## src/rtl/fifo_flow_ctrl.sv

```systemverilog
// Parametrised synchronous FIFO with hysteretic PAUSE/CONTINUE flow control.
// Define FIFO_ERR_STICKY_EN to make error sticky until reset (default: one-cycle pulse).
module fifo_flow_ctrl #(
  parameter int DATA_W      = 6,
  parameter int DEPTH       = 8,
  parameter int PAUSE_TH    = 6,
  parameter int CONTINUE_TH = 2,
  localparam int CNT_W      = $clog2(DEPTH + 1)
) (
  input  logic              clk,
  input  logic              reset,
  input  logic              push,
  input  logic              valid,
  input  logic [DATA_W-1:0] Fifo_Data_in,
  input  logic              pop,
  output logic [DATA_W-1:0] Fifo_data_out,
  output logic              valid_out,
  output logic              Fifo_empty,
  output logic              Fifo_full,
  output logic [CNT_W-1:0]  count,
  output logic              PAUSE,
  output logic              CONTINUE,
  output logic              error
);

  localparam int PTR_W = $clog2(DEPTH);

  typedef enum logic {RUN, HOLD} fc_state_t;

  fc_state_t          state;
  logic [DATA_W-1:0]  mem [DEPTH];
  logic [PTR_W-1:0]   wr_ptr;
  logic [PTR_W-1:0]   rd_ptr;
  logic               wr_en;
  logic               rd_en;
  logic               err_now;
  logic [CNT_W-1:0]   next_count;

  // Status flags decode the registered count, so they stay free of input paths.
  assign Fifo_empty = (count == '0);
  assign Fifo_full  = (count == CNT_W'(DEPTH));

  // NOTE: every always_comb output gets a default first so no latch is inferred.
  always_comb begin
    rd_en      = pop && !Fifo_empty;
    wr_en      = push && valid && (!Fifo_full || rd_en);
    next_count = count;
    if (wr_en && !rd_en)
      next_count = count + CNT_W'(1);
    else if (rd_en && !wr_en)
      next_count = count - CNT_W'(1);
    err_now = (push && valid && Fifo_full && !pop) || (pop && Fifo_empty);
  end

  // NOTE: storage has no reset; stale words are never readable because count gates rd_en.
  always_ff @(posedge clk) begin
    if (wr_en)
      mem[wr_ptr] <= Fifo_Data_in;
  end

  // NOTE: sequential state uses non-blocking assignments so all registers update together.
  always_ff @(posedge clk or posedge reset) begin
    if (reset) begin
      wr_ptr        <= '0;
      rd_ptr        <= '0;
      count         <= '0;
      Fifo_data_out <= '0;
      valid_out     <= 1'b0;
    end else begin
      count     <= next_count;
      valid_out <= rd_en;
      if (wr_en)
        wr_ptr <= wr_ptr + PTR_W'(1);
      if (rd_en) begin
        Fifo_data_out <= mem[rd_ptr];
        rd_ptr        <= rd_ptr + PTR_W'(1);
      end
    end
  end

  // Hysteresis: enter HOLD at the high mark, leave only at the low mark.
  always_ff @(posedge clk or posedge reset) begin
    if (reset) begin
      state    <= RUN;
      PAUSE    <= 1'b0;
      CONTINUE <= 1'b0;
    end else begin
      CONTINUE <= 1'b0;
      case (state)
        RUN: begin
          if (next_count >= CNT_W'(PAUSE_TH)) begin
            state <= HOLD;
            PAUSE <= 1'b1;
          end
        end
        HOLD: begin
          if (next_count <= CNT_W'(CONTINUE_TH)) begin
            state    <= RUN;
            PAUSE    <= 1'b0;
            CONTINUE <= 1'b1;
          end
        end
        default: begin
          state <= RUN;
          PAUSE <= 1'b0;
        end
      endcase
    end
  end

  always_ff @(posedge clk or posedge reset) begin
    if (reset)
      error <= 1'b0;
    else
`ifdef FIFO_ERR_STICKY_EN
      error <= error || err_now;
`else
      error <= err_now;
`endif
  end

endmodule

```

## config.mk

```make
export PLATFORM = asap7
export DESIGN_NAME = fifo_flow_ctrl
export DESIGN_NICKNAME = d
export VERILOG_FILES = /design/src/rtl/fifo_flow_ctrl.sv
export SDC_FILE = /design/constraint.sdc
export NUM_CORES = 1
export LEC_CHECK = 0
export BUFFER_PORTS_ARGS = -buffer_cell BUFx2_ASAP7_75t_R
export CAP_MARGIN = 5
export CORE_MARGIN = 1
export CORE_UTILIZATION = 28
export CORNER = TC
export DETAILED_ROUTE_END_ITERATION = 10
export SETUP_SLACK_MARGIN = 40.0
export SLEW_MARGIN = 20
export SYNTH_ARGS = -nofsm -noshare
export SYNTH_HDL_FRONTEND = slang
export SYNTH_SLANG_ARGS = --single-unit
```

## constraint.sdc

```tcl
# times in ps, capacitances in fF
create_clock -name clk -period 290 [get_ports clk]
set_input_delay 58 -clock clk [delete_from_list [all_inputs] [get_ports clk]]
set_output_delay 58 -clock clk [all_outputs]
set_load 10 [all_outputs]
```

=== Word level (Yosys, flattened, before mapping) ===
Memories as Yosys holds them, arrays and structs flattened. A register that Yosys moved wholly into a read port is not among the register bits.
Cells that the tools add are included.

* Register bits after elaboration: 15
* RAM bits: 48
* Input port bits: 11
* Output and inout bits: 16
* Word-level logic and storage cells: 48
* Memories: 1

{| class="wikitable"
|+ Memory list
! memory !! words !! width !! rd ports !! clocked after memory_dff !! wr ports !! line !! RTL
|-
| mem || 8 || 6 || 1 || 1 || 1 || 31 || <nowiki>logic [DATA_W-1:0] mem [DEPTH];</nowiki>
|}

* Add/sub/neg operators: 4
* $lt $le $gt $ge: 2
* Equal/unequal tests: 3
* Multiplexer cells: 12
* Bitwise gates (word level): 1
* Reductions and logical operators: 17

{| class="wikitable"
|+ Operator list
! cell !! count
|-
| 1-bit logical AND || 8
|-
| 1-bit 2-to-1 mux || 8
|-
| 4-bit 2-to-1 mux || 2
|-
| 3-bit by 1-bit adder with 3-bit output, second input constant || 2
|-
| 1-bit logical NOT || 5
|-
| 4-bit by 1-bit adder with 4-bit output, second input constant || 1
|-
| 4-bit equality test, second input constant || 1
|-
| 4-bit by 3-bit greater-or-equal comparator with 1-bit output, second input constant || 1
|-
| 4-bit by 2-bit <= comparator with 1-bit output, second input constant || 1
|-
| 4-bit logical NOT || 1
|-
| 1-bit one-hot mux with 2 select lines || 2
|-
| 4-bit by 1-bit subtractor with 4-bit output, second input constant || 1
|-
| 1-bit logical OR || 2
|-
| 2-bit by 1-bit inequality test with 1-bit output, second input constant || 1
|-
| 2-bit inequality test, second input constant || 1
|-
| 2-bit AND reduction || 1
|-
| 1-bit inverter || 1
|}

=== Logic depth before layout (Yosys ltp) ===
Gate-level depths: netlist of run 1.

* Depth in word-level cells: 12
* Gate-level depth with buffers: 8
* Mapped depth without buffers: 6

=== Worst setup path before layout of run 1 ===
No wires, ideal clock.

* Path type: reg-to-reg
* Start point: register count[3]
* End point: register CONTINUE
* Library setup time: 21.3 ps
* Data arrival time: 290.7 ps
* Data required time: 268.7 ps
* Slack: -22.0 ps
* Stages on the path, launching flop included: 9
* Path buffers: 2
* Period minus slack after synthesis: 312.0 ps
* Path through: DFFASRHQNx1 -> BUFx6f -> AND4x2 -> OR2x2 -> BUFx12f -> INVx8 -> AO32x1 -> OR5x1 -> INVx1

* Longest elaborated chain between the ends: 12
* Elaborated cells between the ends (all ways): 18
* Classes of those cells: add/sub (2); order compare (1); eq/ne (1); mux (4); reduce/logical (10)

{| class="wikitable"
|+ Ends and longest elaborated chain
! what !! line !! RTL
|-
| from (decl) || 20 || <nowiki>output logic [CNT_W-1:0] count,</nowiki>
|-
| from (signal assigned) || 70 || <nowiki>count <= next_count;</nowiki>
|-
| 4-bit logical NOT (*) || 40 || <nowiki>assign Fifo_empty = (count == '0);</nowiki>
|-
| named net Fifo_empty || 18 || <nowiki>output logic Fifo_empty,</nowiki>
|-
| 1-bit logical NOT (*) || 45 || <nowiki>rd_en = pop && !Fifo_empty;</nowiki>
|-
| 1-bit logical AND (*) || 45 ||
|-
| named net rd_en || 35 || <nowiki>logic rd_en;</nowiki>
|-
| 1-bit logical OR || 46 || <nowiki>wr_en = push && valid && (!Fifo_full || rd_en);</nowiki>
|-
| 1-bit logical AND || 46 ||
|-
| 1-bit logical NOT || 50 || <nowiki>else if (rd_en && !wr_en)</nowiki>
|-
| 1-bit logical AND || 50 ||
|-
| 4-bit 2-to-1 mux || 50 ||
|-
| 4-bit 2-to-1 mux (*) || 48 || <nowiki>if (wr_en && !rd_en)</nowiki>
|-
| 4-bit by 2-bit <= comparator with 1-bit output (*) || 97 || <nowiki>if (next_count <= CNT_W'(CONTINUE_TH)) begin</nowiki>
|-
| 1-bit 2-to-1 mux (*) || 97 ||
|-
| 1-bit 2-to-1 mux (*) || 89 || <nowiki>case (state)</nowiki>
|-
| to (signal assigned) || 86 || <nowiki>CONTINUE <= 1'b0;</nowiki>
|-
| to (signal assigned) || 88 || <nowiki>CONTINUE <= 1'b0;</nowiki>
|-
| to (signal assigned) || 100 || <nowiki>CONTINUE <= 1'b1;</nowiki>
|-
| to (decl) || 22 || <nowiki>output logic CONTINUE,</nowiki>
|}

Mark *: on every way through the listed nets, which the timed path passes. The rest lies on a longest branch.
A chain may end at the register's enable or synchronous reset.

=== Final worst setup path of run 1 ===
* Start point: register count[1]
* End point: output port Fifo_full

* Longest elaborated chain between the ends: 1

{| class="wikitable"
|+ Ends and longest elaborated chain
! what !! line !! RTL
|-
| 4-bit equality test || 41 || <nowiki>assign Fifo_full = (count == CNT_W'(DEPTH));</nowiki>
|-
| to (decl) || 19 || <nowiki>output logic Fifo_full,</nowiki>
|}

No other way between the ends.

==> impl_metrics.ini, run 1 <==
[layout]
final_layout_size_suffix_gt1_share_pct = 35.7
fin_nets = 466
area_used_by_multi_input_combinational_logic_um2 = 24.1
antenna-diode-count = 0
fillers = 805
final_area_um2 = 61.8
area.sequential_um2 = 22.0
synthToLayoutAreaGrowth_pct = 26.2

[sta]
period_needed_ps = 278
rsz_0062_raised_after_global_routing = true
final-setup-viol-count = 0
period_share_pct = 95.7
fmax_mhz = 3600
worst_slew_margin_rel_pct = 45.0
count_of_endpoints_failing_hold_in_the_final_timing_report = 0
timing.clock.skew_ps = 4.84
maxSlewViolCount = 0
tightest_slew_ps = 176
worst_slack_ps = 12.4

[place]
hpwl_um = 659
gp_routability_congestion = 0.552
detailedPlace.worstSlack_ps = 14.4
place.port_buffers = 26
postPlaceCellArea_um2 = 55.0

[worst_setup_path]
timing.critical_path.slowest_cell_delay_ps = 73
critical_path_class = flip-flop to primary output
required_ps = 232
cp_max_fo = 4
timing.critical_path.cells = AND3x4 -> AND2x4 -> BUFx4f
timing.reg2reg.worst_path_depth = 7
worstPathArrival_ps = 220
setup.worst_path.end_class = primary output
cp-start-kind = flip-flop
worst_path_max_delay_cell = DFFASRHQNx1

[logic_synthesis]
synth_xor_xnor_area_share_pct = 1.64
synthesis.instances = 373
synth_comb_area_leader = simple AND/OR/NAND/NOR gates
ys_ff_latch = 69
post_synth_fa_ha_maj_area_fraction_pct = 0
synth-compound-area-share_pct = 21.1
synth_cell_types = 33
synth.yosys.seq_area_share_pct = 44.8
synth_ff_type = DFFHQNx1
post_synth_instance_area_um2 = 49.0
post_synth_and_or_nand_nor_area_fraction_pct = 23.7
async_reset_ff_share_pct = 30.4
syn_area_per_cell_um2 = 0.131
synthesis.yosys.warnings = 1

[cts]
cts-root-to-sink-buffers = 2
cts.reportedPaths.clkPinSlew_ps = 21
worst_skew_pair.late_latency_ps = 63
cts_made_buffers = 9
cts_root_buf = BUFx4
holdBufCountCts = 0
tritoncts = built
tritoncts_num_sinks = 69
cts.htree.levels = 3

[hold_path]
holdPathStages = 2
worstHoldPathType = primary input to flip-flop

[power]
leakage_nw = 50.2
p_sw_share_pct = 37.4
power_switching_mw = 0.658
seq_power_share_pct = 36.5
design_power_total_mw = 1.76
power.share.combinational_pct = 52.3
p_int_mw = 1.10
peakVddDrop_v = 0.00554
power.density_cell_area_nw_per_um2 = 28400
clock_power_share_pct = 11.2

[floorplan]
die_height_um = 15.2
io-pin-count = 27
start_util_pct = 28.7
row_count = 48
area_enclosed_by_the_die_boundary_um2 = 232
floorplan.die.width_um = 15.2
fp.coreArea_um2 = 171

[detailed_routing]
total_detailed_routing_wirelength_mm = 1.02
post-route-drc-count = 0
drt.antenna.violating_nets = 0
wire_per_inst_um = 1.84
dr.pass1.iters = 4
detailroute.via_count = 3463
iter_0_drt_violations = 80
viasPerCell = 6.24

[grt]
overflow = 0
first_global_vias = 3194
grt_util_all_layers_pct = 5.18
global_route_wire_length_before_repair_mm = 1.52
largest_net_degree_at_the_start_of_global_routing = 52

[flow_run]
drv.max_cap_violation_count = 0

[outcome]
status = completed
-- final cells by class --
| class | instances | share of cell area [%] |
|---|---|---|
| clock buffer | 15 | 2.76 |
| inverter | 48 | 3.82 |
| multi-input combinational | 233 | 39.0 |
| sequential | 69 | 35.5 |
| tap | 96 | 4.53 |
| tie | 21 | 1.49 |
| timing repair buffer | 73 | 12.9 |
-- metrics by stage --
stage,TNS (ps),instances,utilization (%),hold WS (ps)
floorplan,-60.1,393,-,63.3
global placement,0,517,32.2,65.0
detailed placement,0,517,32.2,65.4
CTS,0,545,34.6,27.4
global route,0,555,36.2,26.0
finish,0,555,36.2,27.9
-- synth_stat cells (3+ instances only) --
master	count	area, µm²
AND2x2	8	0.700
AND3x1	10	0.875
AND4x1	14	1.43
AO21x1	53	4.64
AOI21x1	5	0.583
BUFx2	18	1.31
DFFASRHQNx1	21	7.96
DFFHQNx1	48	14.0
INVx1	47	2.06
NAND2x1	32	2.80
NOR2x1	39	3.41
OA211x2	26	3.03
OA21x2	9	0.919
OR2x2	3	0.262
OR3x1	13	1.14
OR4x1	3	0.306
XNOR2x2	5	0.802
-- worst max-delay path: cells and delay by family, from the launching register on --
kind,cells,cell delay [ps]
buf+inv,1,25
flops,1,73
simple gates,2,58
-- state kept, by name, indices dropped and copies added, names as in the netlist --
signal,flops
error,1
valid_out,1
rd_ptr,3
count,4
mem,48
Fifo_data_out,6
wr_ptr,3
state,1
CONTINUE,1
PAUSE,1
-- routing by layer --
metal	wire (µm)	share of wire, %	up-vias	global-route usage (%)
M7	0	0	-	0
M6	0	0	0	0
M5	25	2.5	0	1.79
M4	76	7.5	25	2.03
M3	489	48	133	9.91
M2	428	42	1909	11.6
M1	-	-	1396	-
-- final timing paths --
kind	startpoint	to	slack (ps)
max reg2reg	count[0]$_DFF_PP0_	CONTINUE$_DFF_PP0_	13
max in group asynchronous	reset	count[0]$_DFF_PP0_	221
max	count[1]$_DFF_PP0_	Fifo_full	12
min	Fifo_Data_in[5]	mem[2][5]$_DFFE_PP_	28
min in group asynchronous	reset	error$_DFF_PP0_	35
min reg2reg	mem[7][5]$_DFFE_PP_	mem[7][5]$_DFFE_PP_	65
-- cell families (layout without fill, tap and decap cells) --
family | Yosys count | count (layout)
buffers and inverters | 71 | 136
XOR/XNOR | 5 | 5
other | 1 | 21
flip-flops | 69 | 69
AND/OR/NAND/NOR | 127 | 128
AO/OA/AOI/OAI | 100 | 100
-- placed cells by master (no fill, tap or decap), types with 8 or more instances in the layout --
cell / Yosys / final
NOR2x1: 39 / 31
DFFHQNx1: 48 / 48
BUFx3: 2 / 26
NOR2x2: 0 / 8
DFFASRHQNx1: 21 / 21
AND3x1: 10 / 8
OR3x1: 13 / 13
OA211x2: 26 / 26
TIEHIx1: 1 / 21
AO21x1: 53 / 53
OA21x2: 9 / 9
BUFx6f: 2 / 19
INVx1: 47 / 43
NAND2x1: 32 / 28
BUFx2: 18 / 22
AND4x1: 14 / 12
BUFx4: 0 / 10
-- power groups by stage --
stage	clock network (mW)	logic [mW]	registers, mW
after floorplan	0	0.697	0.627
after global placement	0	0.781	0.639
after detailed placement	0	0.788	0.641
after CTS	0.200	0.838	0.632
after global routing	0.208	0.959	0.649
final	0.198	0.918	0.641
-- repair_timing --
| item | CTS | global route |
|---|---|---|
| resized for setup | 32 | 40 |
| setup buffers | 12 | 6 |
| gates cloned | 1 | 4 |
| pin swaps | 4 | 13 |
| setup endpoints to repair | 52 | 67 |
No activity file was read; power rests on OpenSTA's default activity.
==> run 2: changes to the inputs <==
PLACE_DENSITY = 0.43   (was not set)
==> impl_metrics.ini, run 2 (synthesized netlist as in run 1, its figures left out) <==
[grt]
overflow = 0
largest_net_degree_at_the_start_of_global_routing = 52
first_global_vias = 3114
global_route_wire_length_before_repair_mm = 1.58
grt_util_all_layers_pct = 5.56

[cts]
holdBufCountCts = 0
worst_skew_pair.late_latency_ps = 62
cts.reportedPaths.clkPinSlew_ps = 22
cts-root-to-sink-buffers = 2
tritoncts_num_sinks = 69
cts_made_buffers = 9
cts_root_buf = BUFx4
tritoncts = built
cts.htree.levels = 3

[hold_path]
worstHoldPathType = primary input to flip-flop

[sta]
period_needed_ps = 285
timing.clock.skew_ps = 3.77
worst_slew_margin_rel_pct = 43.3
period_share_pct = 98.3
count_of_endpoints_failing_hold_in_the_final_timing_report = 0
worst_slack_ps = 4.85
maxSlewViolCount = 0
fmax_mhz = 3510
final-setup-viol-count = 0
tightest_slew_ps = 181
rsz_0062_raised_after_global_routing = true

[layout]
count_of_non_filler_cells_in_the_finished_layout = 554
largestRegisters = mem x48, Fifo_data_out x6, count x4
final_layout_size_suffix_gt1_share_pct = 42.6
fin_nets = 464
synthToLayoutAreaGrowth_pct = 28.8
postLayoutCoreUtil_pct = 36.9
largest_register_ffs = 48
antenna-diode-count = 0
largest-register = mem
commonest_non_fill_non_tap_cell_in_the_layout = AO21x1
layout_common_cells = 53 x AO21x1, 48 x DFFHQNx1, 42 x INVx1

[power]
power_switching_mw = 0.696
p_int_mw = 1.10
peakVddDrop_v = 0.00534
leakage_nw = 50.1
power.share.combinational_pct = 52.8
seq_power_share_pct = 37.2
design_power_total_mw = 1.80
p_sw_share_pct = 38.8
power.density_cell_area_nw_per_um2 = 28500
clock_power_share_pct = 9.9

[detailed_routing]
total_detailed_routing_wirelength_mm = 1.05
iter_0_drt_violations = 51
wl_m2_um = 471
m4_length_um = 59
drt.antenna.violating_nets = 0
wl_m3_um = 501
post-route-drc-count = 0
dr.pass1.iters = 4
viasPerCell = 6.18
detailroute.via_count = 3422
wire_per_inst_um = 1.90

[worst_setup_path]
cp-start-kind = flip-flop
setup.worst_path.end_class = flip-flop
critical_path_class = flip-flop to flip-flop
worst_path_max_delay_cell = DFFASRHQNx1
buffers_plus_inverters_on_the_worst_setup_path = 4
cp_max_fo = 3
critPathTopFamily = flip-flops
path_common_cell = BUFx3
worstPathArrival_ps = 333
timing.critical_path.slowest_cell_delay_ps = 72
required_ps = 338
timing.critical_path.cells = BUFx3 -> BUFx3 -> BUFx6f -> NAND3x2 -> OA211x2 -> AO211x2 -> OR5x1 -> INVx1

[floorplan]
area_enclosed_by_the_die_boundary_um2 = 232
floorplan.die.width_um = 15.2
start_util_pct = 28.7
die_height_um = 15.2
row_count = 48
fp.coreArea_um2 = 171
io-pin-count = 27

[place]
hpwl_um = 682
place.detailed.instances = 512
place.port_buffers = 26
gp_routability_congestion = 0.540
detailedPlace.worstSlack_ps = 15.0

[flow_run]
drv.max_cap_violation_count = 0

[outcome]
status = completed
==> run 2: cell types whose count changed in the layout (fill, tap and decap cells not counted), sizes merged <==
cell | before | now
AOI21 | 5 | 6
INV | 48 | 49
BUF | 88 | 85
==> run 2: through the flow <==
step	hold slack [ps]	setup TNS (ps)	instance area, µm²
6_report	29.0	0	63.1
5_1_grt	24.1	-7.57	63.1
4_1_cts	26.0	0	58.6
3_5_place_dp	65.2	0	54.7
3_3_place_gp	64.8	0	54.7
2_1_floorplan	63.3	-60.1	50.4
==> run 2: worst paths after layout <==
kind,start,endpoint,slack (ps),depth (start not counted)
max,count[2]$_DFF_PP0_,CONTINUE$_DFF_PP0_,5,8
min,Fifo_Data_in[4],mem[2][4]$_DFFE_PP_,29,2
max reg2reg,count[2]$_DFF_PP0_,CONTINUE$_DFF_PP0_,5,8
min reg2reg,mem[7][4]$_DFFE_PP_,mem[7][4]$_DFFE_PP_,66,2
max in group asynchronous,reset,rd_ptr[2]$_DFFE_PP0P_,220,2
min in group asynchronous,reset,Fifo_data_out[0]$_DFFE_PP0P_,37,2
==> run 2: worst register-to-register path: cells and delay by family, from the launching register on <==
family | cells | stage delay, ps
DFF | 1 | 72
and+or+nand+nor | 2 | 63
AOI/OAI and AO/OA | 2 | 63
buffers and inverters | 4 | 73
==> run 2: layer usage <==
| layer | share of wire [%] | vias to the layer above | GRT usage (%) |
|---|---|---|---|
| M7 | 0 | - | 0 |
| M6 | 0 | 0 | 0 |
| M5 | 2.1 | 0 | 1.68 |
| M4 | 5.6 | 21 | 2.32 |
| M3 | 48 | 102 | 10.0 |
| M2 | 45 | 1905 | 13.3 |
| M1 | - | 1394 | - |
==> run 2: power groups by stage <==
stage | clock network (mW) | logic [mW] | registers, mW
after floorplan | 0 | 0.697 | 0.627
after global placement | 0 | 0.788 | 0.643
after detailed placement | 0 | 0.791 | 0.641
after CTS | 0.184 | 0.860 | 0.631
after global routing | 0.193 | 0.993 | 0.678
final | 0.179 | 0.949 | 0.668
==> run 2: final cells by class <==
cell class                      instances  area [µm²]
Sequential cell                        69        22.0
Tie cell                               21       0.919
Fill cell                             865         108
Tap cell                               96        2.80
Multi-Input combinational cell        234        26.1
Timing Repair Buffer                   70        7.45
Clock buffer                           15        1.44
Clock inverter                          1      0.0729
Inverter                               48        2.32
==> run 2: timing repair <==
| action | in CTS | in global routing |
|---|---|---|
| setup endpoints to repair | 55 | 68 |
| pin swaps | 7 | 27 |
| setup buffers | 12 | 9 |
| cloned | 1 | 4 |
| resized for setup | 33 | 59 |
==> run 3: changes to the inputs <==
REMOVE_ABC_BUFFERS = 1   (was not set)
==> impl_metrics.ini, run 3 (synthesized netlist as in run 1, its figures left out) <==
[outcome]
status = completed

[place]
gp_routability_congestion = 0.535
hpwl_um = 670
place.detailed.instances = 514
place.port_buffers = 26

[sta]
period_share_pct = 96.5
rsz_0062_raised_after_global_routing = true
final-setup-viol-count = 0
tightest_slew_ps = 187
timing.clock.skew_ps = 3.88
fmax_mhz = 3570
maxSlewViolCount = 0
count_of_endpoints_failing_hold_in_the_final_timing_report = 0
worst_slew_margin_rel_pct = 41.5
period_needed_ps = 280

[floorplan]
die_height_um = 15.2
io-pin-count = 27
area_enclosed_by_the_die_boundary_um2 = 232
start_util_pct = 28.7
floorplan.die.width_um = 15.2
fp.coreArea_um2 = 171
row_count = 48

[cts]
cts_root_buf = BUFx4
cts.htree.levels = 3
worst_skew_pair.late_latency_ps = 64
cts_made_buffers = 9
tritoncts_num_sinks = 69
cts.reportedPaths.clkPinSlew_ps = 23
cts-root-to-sink-buffers = 2
tritoncts = built

[grt]
overflow = 0
global_route_wire_length_before_repair_mm = 1.61
first_global_vias = 3156
largest_net_degree_at_the_start_of_global_routing = 27
grt_util_all_layers_pct = 5.77

[layout]
postLayoutCoreUtil_pct = 37.8
fillers = 831
antenna-diode-count = 0
final_layout_size_suffix_gt1_share_pct = 39.4
largest_register_ffs = 48
commonest_non_fill_non_tap_cell_in_the_layout = AO21x1
count_of_non_filler_cells_in_the_finished_layout = 561
fin_nets = 471
layout_common_cells = 53 x AO21x1, 48 x DFFHQNx1, 43 x INVx1
largest-register = mem
largestRegisters = mem x48, Fifo_data_out x6, count x4
synthToLayoutAreaGrowth_pct = 31.8

[worst_setup_path]
worstPathArrival_ps = 222
worst_path_max_delay_cell = DFFASRHQNx1
required_ps = 232
critPathTopFamily = flip-flops
timing.reg2reg.worst_path_depth = 8
timing.critical_path.slowest_cell_delay_ps = 69
timing.critical_path.cells = BUFx3 -> AND4x2 -> BUFx6f
critical_path_class = flip-flop to primary output
cp_max_fo = 3
timing.rr.start = count[0]$_DFF_PP0_
buffers_plus_inverters_on_the_worst_setup_path = 2
cp-start-kind = flip-flop
reg2reg_setup_slack_ps = 12
r2r_end = mem[2][0]$_DFFE_PP_
setup.worst_path.end_class = primary output

[detailed_routing]
dr.pass1.iters = 3
total_detailed_routing_wirelength_mm = 1.11
wire_per_inst_um = 1.98
iter_0_drt_violations = 66
drt.antenna.violating_nets = 0
detailroute.via_count = 3517
viasPerCell = 6.27
post-route-drc-count = 0

[power]
leakage_nw = 54.0
power.share.combinational_pct = 53.2
power_switching_mw = 0.686
p_int_mw = 1.19
clock_power_share_pct = 12.3
power.density_cell_area_nw_per_um2 = 29100
p_sw_share_pct = 36.6
seq_power_share_pct = 34.5
peakVddDrop_v = 0.00478

[hold_path]
worstHoldPathType = primary input to flip-flop
timing.hold.worst_endpoint = mem[3][5]$_DFFE_PP_
holdPathStages = 2
hold_path_startpoint = Fifo_Data_in[5]

[flow_run]
drv.max_cap_violation_count = 0
-- run 3: changes by cell type in the layout (fill, tap and decap cells not counted), moves of 3 or more --
cell / delta
BUFx6f: +7
NAND2x2: -19
BUFx2: -3
BUFx12f: +3
NAND2x1: +19
-- run 3: stage by stage --
| step | worst slack (ps) | setup TNS [ps] | total power [mW] | hold slack [ps] | instance area [µm²] |
|---|---|---|---|---|---|
| 2_1_floorplan | -62.5 | -1190 | 1.29 | 63.3 | 47.8 |
| 3_3_place_gp | 21.5 | 0 | 1.44 | 65.1 | 55.2 |
| 3_5_place_dp | 21.3 | 0 | 1.44 | 64.9 | 55.2 |
| 4_1_cts | 6.83 | 0 | 1.78 | 24.1 | 60.3 |
| 5_1_grt | -0.415 | -0.415 | 1.94 | 21.1 | 64.5 |
| 6_report | 10.2 | 0 | 1.88 | 26.7 | 64.5 |
-- run 3: layout make-up --
cell class                      count  area (µm²)  share of cell area (%)
Clock buffer                       15        1.98                    3.07
Clock inverter                      1      0.0729                   0.113
Inverter                           48        2.33                    3.61
Multi-Input combinational cell    232        24.8                    38.4
Sequential cell                    69        22.0                    34.0
Tap cell                           96        2.80                    4.34
Tie cell                           21       0.919                    1.42
Timing Repair Buffer               79        9.70                    15.0
-- run 3: per-layer routing --
metal	global-route usage, %	wire, µm	up-vias
M1	-	-	1404
M2	13.8	490	1951
M3	10.5	525	133
M4	1.60	59	29
M5	2.45	36	0
M6	0	0	0
M7	0	0	-
-- run 3: power by group through the flow --
stage | sequential (mW) | combinational, mW | clock (mW)
global route | 0.656 | 1.04 | 0.245
finish | 0.648 | 0.997 | 0.231
floorplan | 0.684 | 0.602 | 0
CTS | 0.631 | 0.910 | 0.236
detailed placement | 0.641 | 0.802 | 0
global placement | 0.641 | 0.800 | 0
-- run 3: timing repair --
| action | in CTS | in global routing |
|---|---|---|
| setup buffers | 9 | 15 |
| gates cloned | 4 | 3 |
| pin swaps | 9 | 20 |
| resized for setup | 40 | 49 |
| hold endpoints to repair | 0 | 0 |
| hold buffers | 0 | 0 |
| endpoints found under the setup margin | 23 | 66 |
-- run 3: how the worst max path moves through the flow --
stage	start	depth (start not counted)	slack (ps)	end
after floorplan	rd_ptr[0]$_DFFE_PP0P_	4	-62	Fifo_data_out[0]$_DFFE_PP0P_
after global placement	valid	6	21	CONTINUE$_DFF_PP0_
after detailed placement	push	6	21	CONTINUE$_DFF_PP0_
after CTS	count[1]$_DFF_PP0_	3	7	Fifo_empty
after global routing	count[1]$_DFF_PP0_	3	-0.4	Fifo_empty
final	count[1]$_DFF_PP0_	3	10	Fifo_empty
-- run 3: worst reg2reg max path, stage delays in order, from the launching register on --
cell	delay, ps
DFFASRHQNx1	73
AND3x4	40
BUFx6f	18
AOI21x1	16
BUFx6f	24
AND4x2	42
BUFx6f	27
NOR2x1	14
AO21x1	23
